This run uses the IHP SG13G2 PDK with a modified .lib file. The gates' delay, capacitance and power values were changed, so the results differ from those of the original IHP SG13G2. The other PDK files (.lef, .gds, wire RC) are unchanged.

===== src/rtl/router_1_pkg.sv =====
// Shared router_1 definitions: crossbar port codes and round-robin pointer type.
package router_1_pkg;

    localparam logic [2:0] PORT_L    = 3'b000;
    localparam logic [2:0] PORT_N    = 3'b001;
    localparam logic [2:0] PORT_E    = 3'b010;
    localparam logic [2:0] PORT_W    = 3'b011;
    localparam logic [2:0] PORT_S    = 3'b100;
    localparam logic [2:0] PORT_NONE = 3'b111;

    typedef enum logic [1:0] {
        RR_W = 2'd0,
        RR_S = 2'd1,
        RR_L = 2'd2
    } rr_t;

    function automatic rr_t rr_after(input rr_t p);
        unique case (p)
            RR_W:    rr_after = RR_S;
            RR_S:    rr_after = RR_L;
            default: rr_after = RR_W;
        endcase
    endfunction

endpackage


===== src/rtl/router_1_rr_pick.sv =====
// Round-robin requester pick: first request at or after ptr, circular W->S->L.
module router_1_rr_pick
    import router_1_pkg::*;
(
    input  logic [2:0] req,
    input  rr_t        ptr,
    output logic [2:0] pick
);

    // req/pick bit order: [0]=W, [1]=S, [2]=L
    always_comb begin
        pick = 3'b000;
        unique case (ptr)
            RR_W: begin
                if (req[0])      pick = 3'b001;
                else if (req[1]) pick = 3'b010;
                else if (req[2]) pick = 3'b100;
            end
            RR_S: begin
                if (req[1])      pick = 3'b010;
                else if (req[2]) pick = 3'b100;
                else if (req[0]) pick = 3'b001;
            end
            RR_L: begin
                if (req[2])      pick = 3'b100;
                else if (req[0]) pick = 3'b001;
                else if (req[1]) pick = 3'b010;
            end
            default: pick = 3'b000;
        endcase
    end

endmodule


===== src/rtl/router_1_out_arbiter.sv =====
// router_1 per-output wormhole arbiter: locks one input until its tail flit crosses.
module router_1_out_arbiter
    import router_1_pkg::*;
#(
    parameter int CNT_WIDTH = 16
) (
    input  logic                 clk,
    input  logic                 rst,
    input  logic                 W_req,
    input  logic                 S_req,
    input  logic                 L_req,
    input  logic                 W_tail,
    input  logic                 S_tail,
    input  logic                 L_tail,
    input  logic                 out_ready,
    output logic [2:0]           sel_out,
    output logic                 W_grant,
    output logic                 S_grant,
    output logic                 L_grant,
    output logic                 busy,
    output logic [CNT_WIDTH-1:0] flit_cnt
);

    typedef enum logic [1:0] {
        IDLE   = 2'd0,
        LOCK_W = 2'd1,
        LOCK_S = 2'd2,
        LOCK_L = 2'd3
    } state_t;

    state_t               state_q, state_d;
    rr_t                  rr_q, rr_d;
    logic [CNT_WIDTH-1:0] cnt_q;
    logic [2:0]           pick;

    router_1_rr_pick u_pick (
        .req  ({L_req, S_req, W_req}),
        .ptr  (rr_q),
        .pick (pick)
    );

    always_ff @(posedge clk or posedge rst) begin
        if (rst) begin
            state_q <= IDLE;
            rr_q    <= RR_W;
            cnt_q   <= '0;
        end else begin
            state_q <= state_d;
            rr_q    <= rr_d;
            if (W_grant || S_grant || L_grant)
                cnt_q <= cnt_q + 1'b1;
        end
    end

    // IDLE never grants: one cycle of arbitration before the first transfer
    always_comb begin
        state_d = state_q;
        rr_d    = rr_q;
        sel_out = PORT_NONE;
        W_grant = 1'b0;
        S_grant = 1'b0;
        L_grant = 1'b0;
        busy    = 1'b0;
        unique case (state_q)
            IDLE: begin
                unique case (1'b1)
                    pick[0]: state_d = LOCK_W;
                    pick[1]: state_d = LOCK_S;
                    pick[2]: state_d = LOCK_L;
                    default: state_d = IDLE;
                endcase
            end
            LOCK_W: begin
                busy    = 1'b1;
                W_grant = W_req & out_ready;
                if (W_grant) sel_out = PORT_W;
                if (W_grant && W_tail) begin
                    state_d = IDLE;
                    rr_d    = rr_after(RR_W);
                end
            end
            LOCK_S: begin
                busy    = 1'b1;
                S_grant = S_req & out_ready;
                if (S_grant) sel_out = PORT_S;
                if (S_grant && S_tail) begin
                    state_d = IDLE;
                    rr_d    = rr_after(RR_S);
                end
            end
            LOCK_L: begin
                busy    = 1'b1;
                L_grant = L_req & out_ready;
                if (L_grant) sel_out = PORT_L;
                if (L_grant && L_tail) begin
                    state_d = IDLE;
                    rr_d    = rr_after(RR_L);
                end
            end
            default: state_d = IDLE;
        endcase
    end

    assign flit_cnt = cnt_q;

endmodule


===== config.mk =====
export PLATFORM = ihp-sg13g2
export DESIGN_NAME = router_1_out_arbiter
export DESIGN_NICKNAME = d
export VERILOG_FILES = /design/src/rtl/router_1_pkg.sv /design/src/rtl/router_1_rr_pick.sv /design/src/rtl/router_1_out_arbiter.sv
export SDC_FILE = /design/constraint.sdc
export NUM_CORES = 1
export LEC_CHECK = 0
export BUFFER_PORTS_ARGS = -buffer_cell sg13g2_buf_2
export CORE_AREA = 24 24 88 91
export DETAILED_ROUTE_END_ITERATION = 10
export DIE_AREA = 0 0 112 115
export LIB_FILES = /design/modified/sg13g2_stdcell_typ_1p20V_25C.lib
export PLACE_DENSITY = 0.72
export SYNTH_ARGS = -nofsm -noshare
export SYNTH_HDL_FRONTEND = slang
export SYNTH_SLANG_ARGS = --single-unit

===== constraint.sdc =====
create_clock -name clk -period 2.5 [get_ports clk]
set_input_delay 0.125 -clock clk [delete_from_list [all_inputs] [get_ports clk]]
set_output_delay 0.125 -clock clk [all_outputs]
set_load 0.05 [all_outputs]

===== ihp-sg13g2_excerpts/config.mk =====
# Excerpt of ihp-sg13g2/config.mk
# The design's config.mk overrides what is set with ?=.
export DONT_USE_CELLS += \
sg13g2_lgcp_1 \
sg13g2_sighold \
sg13g2_slgcp_1 \
sg13g2_dfrbp_2
export IO_PLACER_V ?= Metal2
export IO_PLACER_H ?= Metal3
export MIN_ROUTING_LAYER    ?= Metal2
export MAX_ROUTING_LAYER    ?= Metal5

===== ihp-sg13g2_excerpts/tech.lef =====
# Excerpt of ihp-sg13g2/lef/sg13g2_tech.lef
LAYER Metal1
  TYPE ROUTING ;
  DIRECTION HORIZONTAL ;
  PITCH 0.42 ;
  WIDTH 0.16 ;
END Metal1
LAYER Metal2
  TYPE ROUTING ;
  DIRECTION VERTICAL ;
  PITCH 0.48 ;
  WIDTH 0.20 ;
END Metal2
LAYER Metal3
  TYPE ROUTING ;
  DIRECTION HORIZONTAL ;
  PITCH 0.42 ;
  WIDTH 0.20 ;
END Metal3
LAYER Metal4
  TYPE ROUTING ;
  DIRECTION VERTICAL ;
  PITCH 0.48 ;
  WIDTH 0.20 ;
END Metal4
LAYER Metal5
  TYPE ROUTING ;
  DIRECTION HORIZONTAL ;
  PITCH 0.42 ;
  WIDTH 0.20 ;
END Metal5
# Excerpt of ihp-sg13g2/lef/sg13g2_stdcell.lef
SITE CoreSite
  CLASS CORE ;
  SIZE 0.48 BY 3.78 ;
END CoreSite

===== ihp-sg13g2_excerpts/setRC.tcl =====
# Excerpt of ihp-sg13g2/setRC.tcl
# kohm/um and pF/um, for estimates until the routed wires are extracted.
set_layer_rc -layer Metal2 -resistance 2.53519E-03 -capacitance 1.69121E-04
set_layer_rc -layer Metal3 -resistance 1.54329E-03 -capacitance 1.82832E-04
set_layer_rc -layer Metal4 -resistance 6.31424E-04 -capacitance 1.66454E-04
set_layer_rc -layer Metal5 -resistance 6.84051E-04 -capacitance 8.57431E-05
set_wire_rc -signal -resistance 2.07259E-03 -capacitance 1.73072E-04
set_wire_rc -clock -resistance 2.48603E-03 -capacitance 1.44812E-04

===== ihp-sg13g2_excerpts/modified/cells.lib =====
/* modified .lib: these are not the original PDK's values */
/* An excerpt, not the whole library; the values are the modified ones that the flow read. Cells:
   for some kinds of gate, the type with the most total area after synthesis (run 1). Some cells of
   the worst setup path after synthesis (run 1) are included. Some of that path's arcs have their
   delay table, with only the index points near the path's slews and loads. Where several tables fit
   an arc's edges, the slowest sets its delay; tables that set no delay on this path are left out.
   The other tables are samples, cut to their first index points. Other cells, attributes and tables
   are omitted. */
/* /design/modified/sg13g2_stdcell_typ_1p20V_25C.lib (modified) */
library (sg13g2_stdcell_typ_1p20V_25C) {
  delay_model : table_lookup;
  capacitive_load_unit (1,pf);
  leakage_power_unit : "1pW";
  time_unit : "1ns";
  voltage_unit : "1V";
  nom_voltage : 1.2;
  power_lut_template (POWER_7x7ds1) {
    variable_1 : input_transition_time;
    variable_2 : total_output_net_capacitance;
  }
  lu_table_template (TIMING_DELAY_7x7ds1) {
    variable_1 : input_net_transition;
    variable_2 : total_output_net_capacitance;
  }
  power_lut_template (passive_POWER_7x1ds1) {
    variable_1 : input_transition_time;
  }
  cell (sg13g2_a21oi_1) {
    area : 9.072;
    cell_leakage_power : 159.123;
    pin (Y) {
      direction : "output";
      function : "!((A1*A2)+B1)";
      max_capacitance : 0.3;
      timing () {
        related_pin : "A1";
        timing_sense : negative_unate;
        timing_type : combinational;
        cell_rise (TIMING_DELAY_7x7ds1) {
          index_1 ("0.0186, 0.0966");
          index_2 ("0.001, 0.0234");
          values ( \
            "0.0347135, 0.13224", \
            "0.0537594, 0.15626" \
          );
        }
      }
    }
    pin (A1) {
      direction : "input";
      capacitance : 0.00349615;
      rise_capacitance : 0.00346367;
      fall_capacitance : 0.00352863;
    }
    pin (A2) {
      direction : "input";
      capacitance : 0.00353741;
      rise_capacitance : 0.00359115;
      fall_capacitance : 0.00348367;
    }
    pin (B1) {
      direction : "input";
      capacitance : 0.00333882;
      rise_capacitance : 0.00342061;
      fall_capacitance : 0.00325704;
    }
  }
  cell (sg13g2_and2_1) {
    area : 9.072;
    cell_leakage_power : 246.322;
    pin (X) {
      direction : "output";
      function : "(A*B)";
      max_capacitance : 0.3;
    }
    pin (A) {
      direction : "input";
      capacitance : 0.00320363;
      rise_capacitance : 0.00320591;
      fall_capacitance : 0.00320133;
    }
    pin (B) {
      direction : "input";
      capacitance : 0.00319551;
      rise_capacitance : 0.00326277;
      fall_capacitance : 0.00312825;
    }
  }
  cell (sg13g2_and4_1) {
    area : 14.5152;
    pin (X) {
      direction : "output";
      function : "(A*B*C*D)";
      max_capacitance : 0.3;
      timing () {
        related_pin : "B";
        timing_sense : positive_unate;
        timing_type : combinational;
        cell_rise (TIMING_DELAY_7x7ds1) {
          index_1 ("0.174, 0.3294");
          index_2 ("0.001, 0.0234");
          values ( \
            "0.142642, 0.209761", \
            "0.171499, 0.240948" \
          );
        }
      }
    }
    pin (A) {
      direction : "input";
      capacitance : 0.00298591;
      rise_capacitance : 0.00296906;
      fall_capacitance : 0.00300276;
    }
    pin (B) {
      direction : "input";
      capacitance : 0.0031447;
      rise_capacitance : 0.00318813;
      fall_capacitance : 0.00310125;
    }
    pin (C) {
      direction : "input";
      capacitance : 0.0031389;
      rise_capacitance : 0.00319406;
      fall_capacitance : 0.00308374;
    }
    pin (D) {
      direction : "input";
      capacitance : 0.00314893;
      rise_capacitance : 0.00321599;
      fall_capacitance : 0.00308186;
    }
  }
  cell (sg13g2_buf_4) {
    area : 14.5152;
    cell_leakage_power : 404.825;
    pin (X) {
      direction : "output";
      function : "A";
      max_capacitance : 1.2;
      timing () {
        related_pin : "A";
        timing_sense : positive_unate;
        timing_type : combinational;
        cell_fall (TIMING_DELAY_7x7ds1) {
          index_1 ("0.0186, 0.0966");
          index_2 ("0.001, 0.0936");
          values ( \
            "0.0599468, 0.12158", \
            "0.0958513, 0.158453" \
          );
        }
      }
    }
    pin (A) {
      direction : "input";
      capacitance : 0.00355406;
      rise_capacitance : 0.00370483;
      fall_capacitance : 0.00340331;
    }
  }
  cell (sg13g2_dfrbpq_1) {
    area : 48.9888;
    cell_leakage_power : 760.669;
    pin (Q) {
      direction : "output";
      function : "IQ";
      max_capacitance : 0.3;
      timing () {
        related_pin : "CLK";
        timing_sense : non_unate;
        timing_type : rising_edge;
        cell_rise (TIMING_DELAY_7x7ds1) {
          index_1 ("0.0186, 0.0966");
          index_2 ("0.039, 0.0648, 0.108, 0.18");
          values ( \
            "0.2066, 0.262659, 0.355902, 0.51126", \
            "0.236445, 0.292224, 0.385528, 0.540985" \
          );
        }
      }
    }
    pin (CLK) {
      direction : "input";
      capacitance : 0.00290816;
      rise_capacitance : 0.00311782;
      fall_capacitance : 0.00266357;
      internal_power () {
        rise_power (passive_POWER_7x1ds1) {
          index_1 ("0.0186, 0.0966, 0.174");
          values ( \
            "0.0122619, 0.0118332, 0.0118625" \
          );
        }
      }
    }
    pin (D) {
      direction : "input";
      capacitance : 0.0014906;
      rise_capacitance : 0.00148001;
      fall_capacitance : 0.00150121;
    }
    pin (RESET_B) {
      direction : "input";
      capacitance : 0.00534099;
      rise_capacitance : 0.00535142;
      fall_capacitance : 0.0053323;
    }
    ff (IQ,IQN) {
      clear : "RESET_B'";
      clocked_on : "CLK";
      next_state : "D";
    }
  }
  cell (sg13g2_inv_1) {
    area : 5.4432;
    cell_leakage_power : 58.593;
    pin (Y) {
      direction : "output";
      function : "!(A)";
      max_capacitance : 0.3;
      timing () {
        related_pin : "A";
        timing_sense : negative_unate;
        timing_type : combinational;
        cell_rise (TIMING_DELAY_7x7ds1) {
          index_1 ("0.0186, 0.0966");
          index_2 ("0.001, 0.0234");
          values ( \
            "0.0242663, 0.100178", \
            "0.0470034, 0.150307" \
          );
        }
      }
    }
    pin (A) {
      direction : "input";
      capacitance : 0.00263805;
      rise_capacitance : 0.00268566;
      fall_capacitance : 0.00259045;
    }
  }
  cell (sg13g2_mux2_1) {
    area : 18.144;
    cell_leakage_power : 335.021;
    pin (X) {
      direction : "output";
      function : "(!S*A0)+(S*A1)";
      max_capacitance : 0.3;
      timing () {
        related_pin : "A0";
        timing_sense : positive_unate;
        timing_type : combinational;
        cell_rise (TIMING_DELAY_7x7ds1) {
          index_1 ("0.0186, 0.0966, 0.174");
          index_2 ("0.001, 0.0234, 0.039");
          values ( \
            "0.0754296, 0.142855, 0.185236", \
            "0.109336, 0.177079, 0.219553", \
            "0.13241, 0.201005, 0.243615" \
          );
        }
      }
    }
    pin (A0) {
      direction : "input";
      capacitance : 0.00266933;
      rise_capacitance : 0.00271009;
      fall_capacitance : 0.00262856;
    }
    pin (A1) {
      direction : "input";
      capacitance : 0.00276923;
      rise_capacitance : 0.00280982;
      fall_capacitance : 0.00272863;
    }
    pin (S) {
      direction : "input";
      capacitance : 0.0048483;
      rise_capacitance : 0.00489273;
      fall_capacitance : 0.00480387;
    }
  }
  cell (sg13g2_nand2_1) {
    area : 7.2576;
    cell_leakage_power : 104.807;
    pin (Y) {
      direction : "output";
      function : "!(A*B)";
      max_capacitance : 0.3;
    }
    pin (A) {
      direction : "input";
      capacitance : 0.00279935;
      rise_capacitance : 0.00283981;
      fall_capacitance : 0.00275889;
    }
    pin (B) {
      direction : "input";
      capacitance : 0.00288878;
      rise_capacitance : 0.00300315;
      fall_capacitance : 0.00277439;
    }
  }
  cell (sg13g2_nand4_1) {
    area : 10.8864;
    pin (Y) {
      direction : "output";
      function : "!(A*B*C*D)";
      max_capacitance : 0.3;
      timing () {
        related_pin : "D";
        timing_sense : negative_unate;
        timing_type : combinational;
        cell_fall (TIMING_DELAY_7x7ds1) {
          index_1 ("0.0186, 0.0966");
          index_2 ("0.001, 0.0234");
          values ( \
            "0.0613877, 0.193059", \
            "0.0805076, 0.214589" \
          );
        }
      }
    }
    pin (A) {
      direction : "input";
      capacitance : 0.0027849;
      rise_capacitance : 0.0028154;
      fall_capacitance : 0.00275439;
    }
    pin (B) {
      direction : "input";
      capacitance : 0.00292003;
      rise_capacitance : 0.00301377;
      fall_capacitance : 0.00282628;
    }
    pin (C) {
      direction : "input";
      capacitance : 0.0029382;
      rise_capacitance : 0.00304427;
      fall_capacitance : 0.00283213;
    }
    pin (D) {
      direction : "input";
      capacitance : 0.00290936;
      rise_capacitance : 0.00302763;
      fall_capacitance : 0.0027911;
    }
  }
  cell (sg13g2_nor4_2) {
    area : 21.7728;
    cell_leakage_power : 275.358;
    pin (Y) {
      direction : "output";
      function : "!(A+B+C+D)";
      max_capacitance : 0.6;
      timing () {
        related_pin : "B";
        timing_sense : negative_unate;
        timing_type : combinational;
        cell_rise (TIMING_DELAY_7x7ds1) {
          index_1 ("0.0186, 0.0966, 0.174");
          index_2 ("0.001, 0.0468");
          values ( \
            "0.117042, 0.41933", \
            "0.144949, 0.448699", \
            "0.163112, 0.472056" \
          );
        }
      }
      internal_power () {
        related_pin : "D";
        rise_power (POWER_7x7ds1) {
          index_1 ("0.0186, 0.0966");
          index_2 ("0.001, 0.0468");
          values ( \
            "0.0075409, 0.00819882", \
            "0.00721362, 0.00770814" \
          );
        }
      }
    }
    pin (A) {
      direction : "input";
      capacitance : 0.006162;
      rise_capacitance : 0.00609081;
      fall_capacitance : 0.00623318;
    }
    pin (B) {
      direction : "input";
      capacitance : 0.00611736;
      rise_capacitance : 0.0060988;
      fall_capacitance : 0.00613592;
    }
    pin (C) {
      direction : "input";
      capacitance : 0.0060691;
      rise_capacitance : 0.00609916;
      fall_capacitance : 0.00603905;
    }
    pin (D) {
      direction : "input";
      capacitance : 0.00592135;
      rise_capacitance : 0.00611899;
      fall_capacitance : 0.00572371;
    }
  }
  cell (sg13g2_o21ai_1) {
    area : 9.072;
    cell_leakage_power : 208.956;
    pin (Y) {
      direction : "output";
      function : "!((A1+A2)*B1)";
      max_capacitance : 0.3;
      timing () {
        related_pin : "A1";
        timing_sense : negative_unate;
        timing_type : combinational;
        cell_rise (TIMING_DELAY_7x7ds1) {
          index_1 ("0.0186, 0.0966, 0.174");
          index_2 ("0.001, 0.0234");
          values ( \
            "0.0681783, 0.2281", \
            "0.0972553, 0.261153", \
            "0.116162, 0.28944" \
          );
        }
      }
    }
    pin (A1) {
      direction : "input";
      capacitance : 0.00306811;
      rise_capacitance : 0.0031524;
      fall_capacitance : 0.00298382;
    }
    pin (A2) {
      direction : "input";
      capacitance : 0.00303995;
      rise_capacitance : 0.00321006;
      fall_capacitance : 0.00286983;
    }
    pin (B1) {
      direction : "input";
      capacitance : 0.00292076;
      rise_capacitance : 0.00300265;
      fall_capacitance : 0.00283887;
    }
  }
  cell (sg13g2_xor2_1) {
    area : 14.5152;
    cell_leakage_power : 316.037;
    pin (X) {
      direction : "output";
      function : "(A^B)";
      max_capacitance : 0.3;
      timing () {
        related_pin : "B";
        timing_sense : positive_unate;
        timing_type : combinational;
        when : "!A";
        cell_rise (TIMING_DELAY_7x7ds1) {
          index_1 ("0.0186, 0.0966, 0.174, 0.3294");
          index_2 ("0.001, 0.0234");
          values ( \
            "0.0883334, 0.239949", \
            "0.125288, 0.279466", \
            "0.150412, 0.304681", \
            "0.187507, 0.342154" \
          );
        }
      }
      internal_power () {
        related_pin : "B";
        rise_power (POWER_7x7ds1) {
          index_1 ("0.0186, 0.0966");
          index_2 ("0.001, 0.0234");
          values ( \
            "0.0100933, 0.00949858", \
            "0.00910347, 0.00902462" \
          );
        }
      }
    }
    pin (A) {
      direction : "input";
      capacitance : 0.00563036;
      rise_capacitance : 0.00569738;
      fall_capacitance : 0.00556334;
    }
    pin (B) {
      direction : "input";
      capacitance : 0.0050329;
      rise_capacitance : 0.00511243;
      fall_capacitance : 0.00495336;
    }
  }
}

(results with the modified .lib)
## Cells and area after synthesis (run 1), for the excerpt's cell types

Cells by type:

| cell | number | area (µm²) |
|---|---|---|
| dfrbpq_1 | 20 | 979.8 |
| xor2_1 | 11 | 159.7 |
| nor4_2 | 5 | 108.9 |
| nand2_1 | 11 | 79.8 |
| inv_1 | 10 | 54.4 |
| o21ai_1 | 6 | 54.4 |
| and2_1 | 4 | 36.3 |
| nand4_1 | 3 | 32.7 |
| buf_4 | 2 | 29.0 |
| a21oi_1 | 3 | 27.2 |
| mux2_1 | 1 | 18.1 |
| and4_1 | 1 | 14.5 |
| types not in the excerpt (13) | 34 | 377.4 |
| all cells | 111 | 1972.2 |

## Cell delays on the worst setup path before layout (run 1)

OpenSTA, ideal clock, no wires.

| start of the path | value |
|---|---|
| path kind | flip-flop to flip-flop |
| launch clock arrival | 0.0000 ns |

Arc by arc:

| cell | arc | transitions | input slew (ns) | fanout | load (pF) | cell delay (ns) |
|---|---|---|---|---|---|---|
| dfrbpq_1 | CLK->Q | rise->rise | 0.0000 | 5 | 0.0649 | 0.2559 |
| and4_1 | B->X | rise->rise | 0.2102 | 3 | 0.0090 | 0.1736 |
| nand4_1 | D->Y | rise->fall | 0.0515 | 1 | 0.0034 | 0.0837 |
| buf_4 | A->X | fall->fall | 0.0783 | 9 | 0.0489 | 0.1197 |
| nor4_2 | B->Y | fall->rise | 0.0504 | 1 | 0.0051 | 0.1556 |
| xor2_1 | B->X | rise->rise | 0.1490 | 1 | 0.0015 | 0.1456 |

| end of the path | value |
|---|---|
| data arrival time | 0.9341 ns |
| required time | 2.3976 ns |
| path slack | 1.4635 ns |

(results with the modified .lib)
==> summary.txt, run 1 <==
status = completed
total global routing overflow = 0
CTS tree = done
Initial DRC Count = 19
Power per Cell Area = 254 mW/mm²
Comb power frac = 2.7%
PortBufs = 31
global placer's final weighted congestion = 0.532
hold path startpoint = W_tail
main area contributors after synthesis = dfrbpq_1 50%, xor2_1 8.1%, nor4_2 5.5%, nand2_1 4.0%, xnor2_1 3.7%
core box area = 0.00410 mm²
Mapped Cells = 111
Placed Instances = 144
DRT antenna net count = 0
RSZ-0062 raised after global routing = false
clock-pin slew on the worst setup and hold paths = 60 ps
synthesized area per cell = 17.8 µm²
reg2reg setup slack = 1370 ps
Vias = 809
worst-case clock buffer depth = 2
leading area contributor after synthesis = dfrbpq_1
worst slew pin tran = 308 ps
num ports = 32
Psw = 73.3 µW
Sw Ratio = 12.7%
Mapped Area = 0.00197 mm²
Cell Rows = 17
Detailed Routing Iterations Pass 1 = 5
Startpoint Class = flip-flop
Die Span X = 112 µm
initial antenna violation count = 0
maxcap violations = 0
Critical Path RT = 2580 ps
Clk Latency, worst-skew pair = 180 ps
vias in the first global route = 852
DIE HEIGHT = 115 µm
Final min period = 1130 ps
ANT cells = 0
crit path capture type = flip-flop
Setup-failing EPs final = 0
clk_skew = 7.04 ps
CP max FO = 8
CP peak stage delay = 200 ps
fin cells = 149
Rel. slew slack = 87.7%
post_cts resized = 0
Critical Path Slowest Stage Cell = buf_1
Final Max Tran Viols = 0
share of layout cells above drive strength 1 = 30.2%
Hold WC Path Type = in -> reg
H-tree levels = 2
Leakage = 133 nW
Seq cells post-synth = 20
Starting Density = 48.1%
Die Area = 0.0129 mm²
synth cell count leaders = 20 x dfrbpq_1, 11 x nand2_1, 11 x xor2_1
Net Count, Synth = 120
TNS Setup = 0 ps
Reg-to-Reg Start = flit_cnt[2]$_DFFE_PP0P_
max-fanout violation count = 0
Area Growth Syn to Fin = 15.7%
largest net degree at the start of global routing = 9
Clock Sinks = 20
hold buffers post-CTS = 0
post-detail-place hpwl = 2870 µm
endpoints failing hold = 0
peak supply drop = 0.00176 V
Peak Freq = 881 MHz
Flop pwr share = 79.7%
total CTS buffers = 5
period utilization = 45.4%
clock network fraction of total power = 17.6%
DRC viols = 0
Synth Warn # = 1
Cell Int Power = 506 µW
cells along the critical path = and4_1 > nand4_1 > buf_1 > nor4_2 > xor2_1
first-pass GRT wire length = 5540 µm
Total GRT Usage = 4.07%
CP Launch Point = flit_cnt[2]$_DFFE_PP0P_
DR WL/cell = 23.3 µm
Critical Setup Path Class = reg -> reg
dominant synthesized flop cell = dfrbpq_1
Setup Buffers After CTS = 0
nets = 160
worst path arrival time = 1220 ps
synth unique cells = 25
clk root buf = buf_2
post-synthesis sequential area ratio = 49.7%
most common cell in the netlist = dfrbpq_1
Synth top area share = 49.7%
Pwr Total = 579 µW
final WL = 3470 µm
# Taps = 0
detailed-route vias per instance = 5.43
## worst paths after layout
kind | endpoint | cells after the start
worst max-delay path | flit_cnt[14]$_DFFE_PP0P_ | 5
worst min register to register | flit_cnt[15]$_DFFE_PP0P_ | 1
worst min-delay path | rr_q[0]$_DFFE_PP0P_ | 3
max in group asynchronous | state_q[0]$_DFFE_PP0P_ | 4
min in group asynchronous | flit_cnt[5]$_DFFE_PP0P_ | 2
worst max register to register | flit_cnt[14]$_DFFE_PP0P_ | 5
## sequential cells by signal, summed over array words and instances (netlist names)
signal,cells
rr_q,2
state_q,2
flit_cnt,16
## power groups by stage
stage | Clock [mW] | Sequential [mW] | Combinational (mW)
floorplan | 0 | 0.469 | 0.00711
global placement | 0 | 0.469 | 0.0150
finish | 0.102 | 0.462 | 0.0154
CTS | 0.105 | 0.461 | 0.0155
detailed placement | 0 | 0.469 | 0.0155
global route | 0.116 | 0.460 | 0.0174
## final cells by class
| type | count | area [µm²] |
|---|---|---|
| repair buffers | 37 | 325 |
| fillers | 229 | 1820 |
| multi-input cells | 77 | 878 |
| inverters | 10 | 54.4 |
| clock buffers | 5 | 45.4 |
| flip-flops and latches | 20 | 980 |
## layer usage
layer	wire [µm]	global-route usage, %
Metal5	0	0
Metal2	2050	11.4
Metal3	1390	5.70
Metal4	30	0
## cells in the final DEF (no fill, tap or decap), drive strengths merged, types with 2 or more instances in the layout
cell / netlist / final
a21oi: 3 / 3
and2: 4 / 4
buf: 4 / 42
dfrbpq: 20 / 20
inv: 10 / 10
nand2: 11 / 11
nand2b: 2 / 2
nand3: 6 / 6
nand4: 3 / 3
nor2: 7 / 7
nor2b: 2 / 2
nor3: 6 / 6
nor4: 5 / 5
o21ai: 6 / 6
xnor2: 5 / 5
xor2: 11 / 11
## kinds of logic (layout without fill, tap and decap cells)
logic type             count (synthesis)  after routing  share of synthesized area (%)
AND/OR/NAND/NOR                       49             49                           26.5
flip-flops                            20             20                           49.7
XOR/XNOR                              16             16                           11.8
buffers and inverters                 14             52                           5.80
AO/OA/AOI/OAI                         11             11                           5.33
multiplexers                           1              1                          0.920
## critical path, delay by kind of cell, from the launching register on
family                 cells  cell delay [ps]
AND/OR/NAND/NOR            3              480
buffers and inverters      1              200
flip-flops                 1              190
XOR/XNOR                   1              170
## stage by stage
stage / utilization [%] / cell area, µm² / worst slack, ps / hold WS, ps
after global routing: 55.6 / 2280 / 1250 / 103
final: 55.6 / 2280 / 1370 / 108
after CTS: 55.6 / 2280 / 1360 / 107
after detailed placement: 54.5 / 2240 / 1360 / 230
after global placement: 54.5 / 2240 / 1430 / 229
after floorplan: - / 1970 / 1460 / 204
Note: power is estimated with default switching activity, not from simulation.
==> run 2: changes to the inputs <==
==> constraint.sdc (replaced) <==
create_clock -name clk -period 1.15 [get_ports clk]
set_input_delay 0.0575 -clock clk [delete_from_list [all_inputs] [get_ports clk]]
set_output_delay 0.0575 -clock clk [all_outputs]
set_load 0.05 [all_outputs]
(results with the modified .lib)
==> summary.txt, run 2 (synthesis gave the netlist of run 1 again) <==
nets = 160
post_cts resized = 0
DIE HEIGHT = 115 µm
Die Area = 0.0129 mm²
Die Span X = 112 µm
worst slew pin tran = 327 ps
Cell Rows = 17
RSZ-0062 raised after global routing = false
DRC viols = 0
clock-pin slew on the worst setup and hold paths = 50 ps
Power per Cell Area = 551 mW/mm²
CP peak stage delay = 210 ps
GRT Metal2 Usage = 12.5%
Area Growth Syn to Fin = 15.9%
detailed-route vias per instance = 5.83
status = completed
PortBufs = 31
Placed Instances = 144
hold path startpoint = W_tail
core box area = 0.00410 mm²
endpoints failing hold = 0
hold path depth = 3
Setup Buffers After CTS = 0
Hold WC Path Type = in -> reg
Peak Freq = 940 MHz
Metal4 global-route usage = 0%
period utilization = 92.5%
clock network fraction of total power = 17.7%
fin cells = 149
final WL = 3730 µm
share of layout cells above drive strength 1 = 31.5%
worst path arrival time = 1150 ps
worst-case clock buffer depth = 2
total CTS buffers = 5
clk root buf = buf_2
largest net degree at the start of global routing = 9
ANT cells = 0
post-detail-place hpwl = 3020 µm
Critical Path RT = 1230 ps
CTS tree = done
Setup-failing EPs final = 0
Final Max Tran Viols = 0
num ports = 32
cells along the critical path = mux2_1 > a22oi_1 > buf_2 > nor4_2 > xor2_1
maxcap violations = 0
first-pass GRT wire length = 5950 µm
Sw Ratio = 12.8%
Cell Int Power = 1.10 mW
area used by multi-input combinational logic = 878 µm²
Clock Sinks = 20
CP max FO = 8
Comb power frac = 2.7%
Total GRT Usage = 4.29%
hold buffers post-CTS = 0
Startpoint Class = flip-flop
Final min period = 1060 ps
peak supply drop = 0.00499 V
hold_ws = 33.8 ps
Starting Density = 48.1%
Vias = 869
# Taps = 0
total global routing overflow = 0
Psw = 161 µW
Rel. slew slack = 87.0%
max-fanout violation count = 0
Critical Setup Path Class = reg -> reg
hold endpoint = rr_q[0]$_DFFE_PP0P_
Detailed Routing Iterations Pass 1 = 4
FF-to-FF End = flit_cnt[13]$_DFFE_PP0P_
reg2reg setup slack = 90 ps
setup ws final = 85.8 ps
Clk Latency, worst-skew pair = 180 ps
Metal3 usage = 5.62%
most common cell after layout, fill and taps aside = buf_2
DR WL/cell = 25.1 µm
R2R cell count = 5
FILL cells = 234
Critical Path Slowest Stage Cell = nor4_2
initial antenna violation count = 0
most frequent cells in the layout = 38 x buf_2, 20 x dfrbpq_1, 11 x xor2_1, 11 x nand2_1, 10 x inv_1
Reg-to-Reg Start = state_q[0]$_DFFE_PP0P_
FF+latch area = 980 µm²
pre-CTS WS = 101 ps
DRT antenna net count = 0
max reg flops = 16
clk_skew = 4.63 ps
Leakage = 132 nW
crit path capture type = flip-flop
Flop pwr share = 79.6%
Initial DRC Count = 40
global placer's final weighted congestion = 0.531
global route hottest layer = Metal2
vias in the first global route = 898
H-tree levels = 2
TNS Setup = 0 ps
final core utilization = 55.7%
run 2: changes by cell type in the layout (fill, tap and decap cells not counted):
cell	change
buf_1	-2
buf_2	+2
run 2: cell type report:
type                    count  area share [%]
flip-flops and latches     20            42.9
multi-input cells          77            38.4
repair buffers             37            14.4
inverters                  10            2.38
clock buffers               5            1.98
run 2: metal layers:
layer	wire (µm)	up-vias	share of wire, %
Metal5	0	-	0
Metal4	39	0	1.0
Metal3	1430	11	38
Metal2	2270	394	61
Metal1	-	464	-
run 2: stage by stage:
step | area (µm²) | power, mW
4_1_cts | 2290 | 1.27
5_1_grt | 2290 | 1.30
2_1_floorplan | 1970 | 1.04
6_report | 2290 | 1.26
3_3_place_gp | 2240 | 1.05
3_5_place_dp | 2240 | 1.05
run 2: critical path: cells and delay by family (launching register included):
family	cells	cell delay (ps)
and+or+nand+nor	1	210
DFF	1	190
xor gates and xnor gates	1	170
muxes	1	160
buffers and inverters	1	150
AOI/OAI and AO/OA	1	80
run 2: power groups by stage:
stage	sequential, mW	combinational (mW)	clock (mW)
final	1.00	0.0334	0.223
after global routing	1.00	0.0372	0.262
after CTS	1.00	0.0334	0.232
after detailed placement	1.02	0.0334	0
after global placement	1.02	0.0321	0
after floorplan	1.02	0.0154	0
run 2: how the worst max path moves through the flow:
stage,cells after the start,from,endpoint,slack (ps)
after CTS,5,state_q[0]$_DFFE_PP0P_,flit_cnt[10]$_DFFE_PP0P_,80
after global routing,5,state_q[0]$_DFFE_PP0P_,flit_cnt[13]$_DFFE_PP0P_,20
after floorplan,5,flit_cnt[2]$_DFFE_PP0P_,flit_cnt[13]$_DFFE_PP0P_,110
final,5,state_q[0]$_DFFE_PP0P_,flit_cnt[13]$_DFFE_PP0P_,90
after global placement,5,state_q[0]$_DFFE_PP0P_,flit_cnt[14]$_DFFE_PP0P_,140
after detailed placement,5,state_q[0]$_DFFE_PP0P_,flit_cnt[10]$_DFFE_PP0P_,100
==> run 3: changes to the inputs <==
--- a/config.mk
+++ b/config.mk
@@ -7,6 +7,7 @@
 export LEC_CHECK = 0
 export BUFFER_PORTS_ARGS = -buffer_cell sg13g2_buf_2
 export CORE_AREA = 24 24 88 91
+export CTS_BUF_LIST = sg13g2_buf_4 sg13g2_buf_8
 export DETAILED_ROUTE_END_ITERATION = 10
 export DIE_AREA = 0 0 112 115
 export LIB_FILES = /design/modified/sg13g2_stdcell_typ_1p20V_25C.lib
(results with the modified .lib)
==> summary.txt, run 3 (synthesis gave the netlist of run 1 again) <==
period utilization = 92.5%
DRT antenna net count = 0
Clk Latency, worst-skew pair = 180 ps
most frequent cells in the layout = 33 x buf_2, 20 x dfrbpq_1, 11 x xor2_1, 11 x nand2_1, 10 x inv_1
Cell Rows = 17
DR WL/cell = 24.8 µm
largest net degree at the start of global routing = 9
CP max FO = 8
Detailed Routing Iterations Pass 1 = 4
Leakage = 131 nW
total CTS buffers = 5
max reg flops = 16
core box area = 0.00410 mm²
maxcap violations = 0
post_cts resized = 0
setup ws final = 86.2 ps
Die Area = 0.0129 mm²
vias in the first global route = 902
H-tree levels = 2
hold_ws = 41.7 ps
Placed Instances = 144
CP peak stage delay = 210 ps
detailed-route vias per instance = 5.94
share of layout cells above drive strength 1 = 31.5%
Final min period = 1060 ps
Peak Freq = 940 MHz
RSZ-0062 raised after global routing = false
status = completed
PortBufs = 31
clock-pin slew on the worst setup and hold paths = 40 ps
Hold WC Path Type = in -> reg
CTS tree = done
initial antenna violation count = 0
Reg-to-Reg Start = state_q[0]$_DFFE_PP0P_
hold path startpoint = W_tail
Crit path max-delay family = simple AND/OR/NAND/NOR gates
worst path bufs/invs = 1
Startpoint Class = flip-flop
Starting Density = 48.1%
Critical Path RT = 1220 ps
DIE HEIGHT = 115 µm
post-detail-place hpwl = 3020 µm
global placer's final weighted congestion = 0.531
TNS Setup = 0 ps
crit path capture type = flip-flop
endpoints failing hold = 0
Final Max Tran Viols = 0
Total GRT Usage = 4.29%
final WL = 3690 µm
clk root buf = buf_4
worst-case clock buffer depth = 2
worst path arrival time = 1140 ps
first-pass GRT wire length = 5950 µm
Power per Cell Area = 579 mW/mm²
Setup-failing EPs final = 0
num ports = 32
# Taps = 0
fin cells = 149
Critical Path Slowest Stage Cell = nor4_2
Vias = 885
Critical Setup Path Class = reg -> reg
area used by multi-input combinational logic = 878 µm²
Rel. slew slack = 87.1%
Area Growth Syn to Fin = 17.3%
total global routing overflow = 0
Initial DRC Count = 50
worst slew pin tran = 325 ps
FILL cells = 233
CP Launch Point = state_q[0]$_DFFE_PP0P_
Setup Buffers After CTS = 0
peak supply drop = 0.00549 V
DRC viols = 0
hold buffers post-CTS = 0
ANT cells = 0
max-fanout violation count = 0
Die Span X = 112 µm
clk_skew = 4.86 ps
FF+latch area = 980 µm²
cells along the critical path = mux2_1 > a22oi_1 > buf_2 > nor4_2 > xor2_1
Clock Sinks = 20
most common cell after layout, fill and taps aside = buf_2
nets = 160
pre-CTS WS = 101 ps
[run 3: cell types whose count changed in the layout (fill, tap and decap cells not counted)]
cell,before,now
buf_2,38,33
buf_4,0,5
[run 3: where the power goes]
part           switching, mW  internal [mW]
logic                 0.0198         0.0134
clock network          0.146          0.152
registers                  0           1.01
total                  0.166           1.17
[run 3: per-stage QoR]
step           area (µm²)  util, %  power, mW
2_1_floorplan        1970        -       1.04
3_3_place_gp         2240     54.6       1.05
3_5_place_dp         2240     54.6       1.05
4_1_cts              2310     56.4       1.35
5_1_grt              2310     56.4       1.38
6_report             2310     56.4       1.34
[run 3: per-layer routing]
layer / vias up / wire, µm / global-route usage [%] / part of all wire, %
Metal2: 398 / 2220 / 12.6 / 60
Metal4: 4 / 46 / 0 / 1.2
Metal3: 16 / 1410 / 5.62 / 38
Metal5: - / 9 / 0 / 0.24
Metal1: 467 / - / - / -
[run 3: worst paths after layout]
path,endpoint,slack [ps],cells past startpoint
worst max-delay path,flit_cnt[13]$_DFFE_PP0P_,90,5
worst min-delay path,rr_q[0]$_DFFE_PP0P_,40,3
worst max register to register,flit_cnt[13]$_DFFE_PP0P_,90,5
worst min register to register,flit_cnt[15]$_DFFE_PP0P_,230,1
max in group asynchronous,flit_cnt[1]$_DFFE_PP0P_,690,3
min in group asynchronous,flit_cnt[6]$_DFFE_PP0P_,170,2
[run 3: worst register-to-register path: stages, from the launching register on]
cell and delay (ps):
dfrbpq_1 180, mux2_1 170, a22oi_1 80, buf_2 150, nor4_2 210, xor2_1 170
[run 3: layout make-up]
cell class | count | share of cell area, %
clock buffer | 5 | 3.14
inverter | 10 | 2.35
multi-input combinational | 77 | 38.0
sequential | 20 | 42.4
timing repair buffer | 37 | 14.2
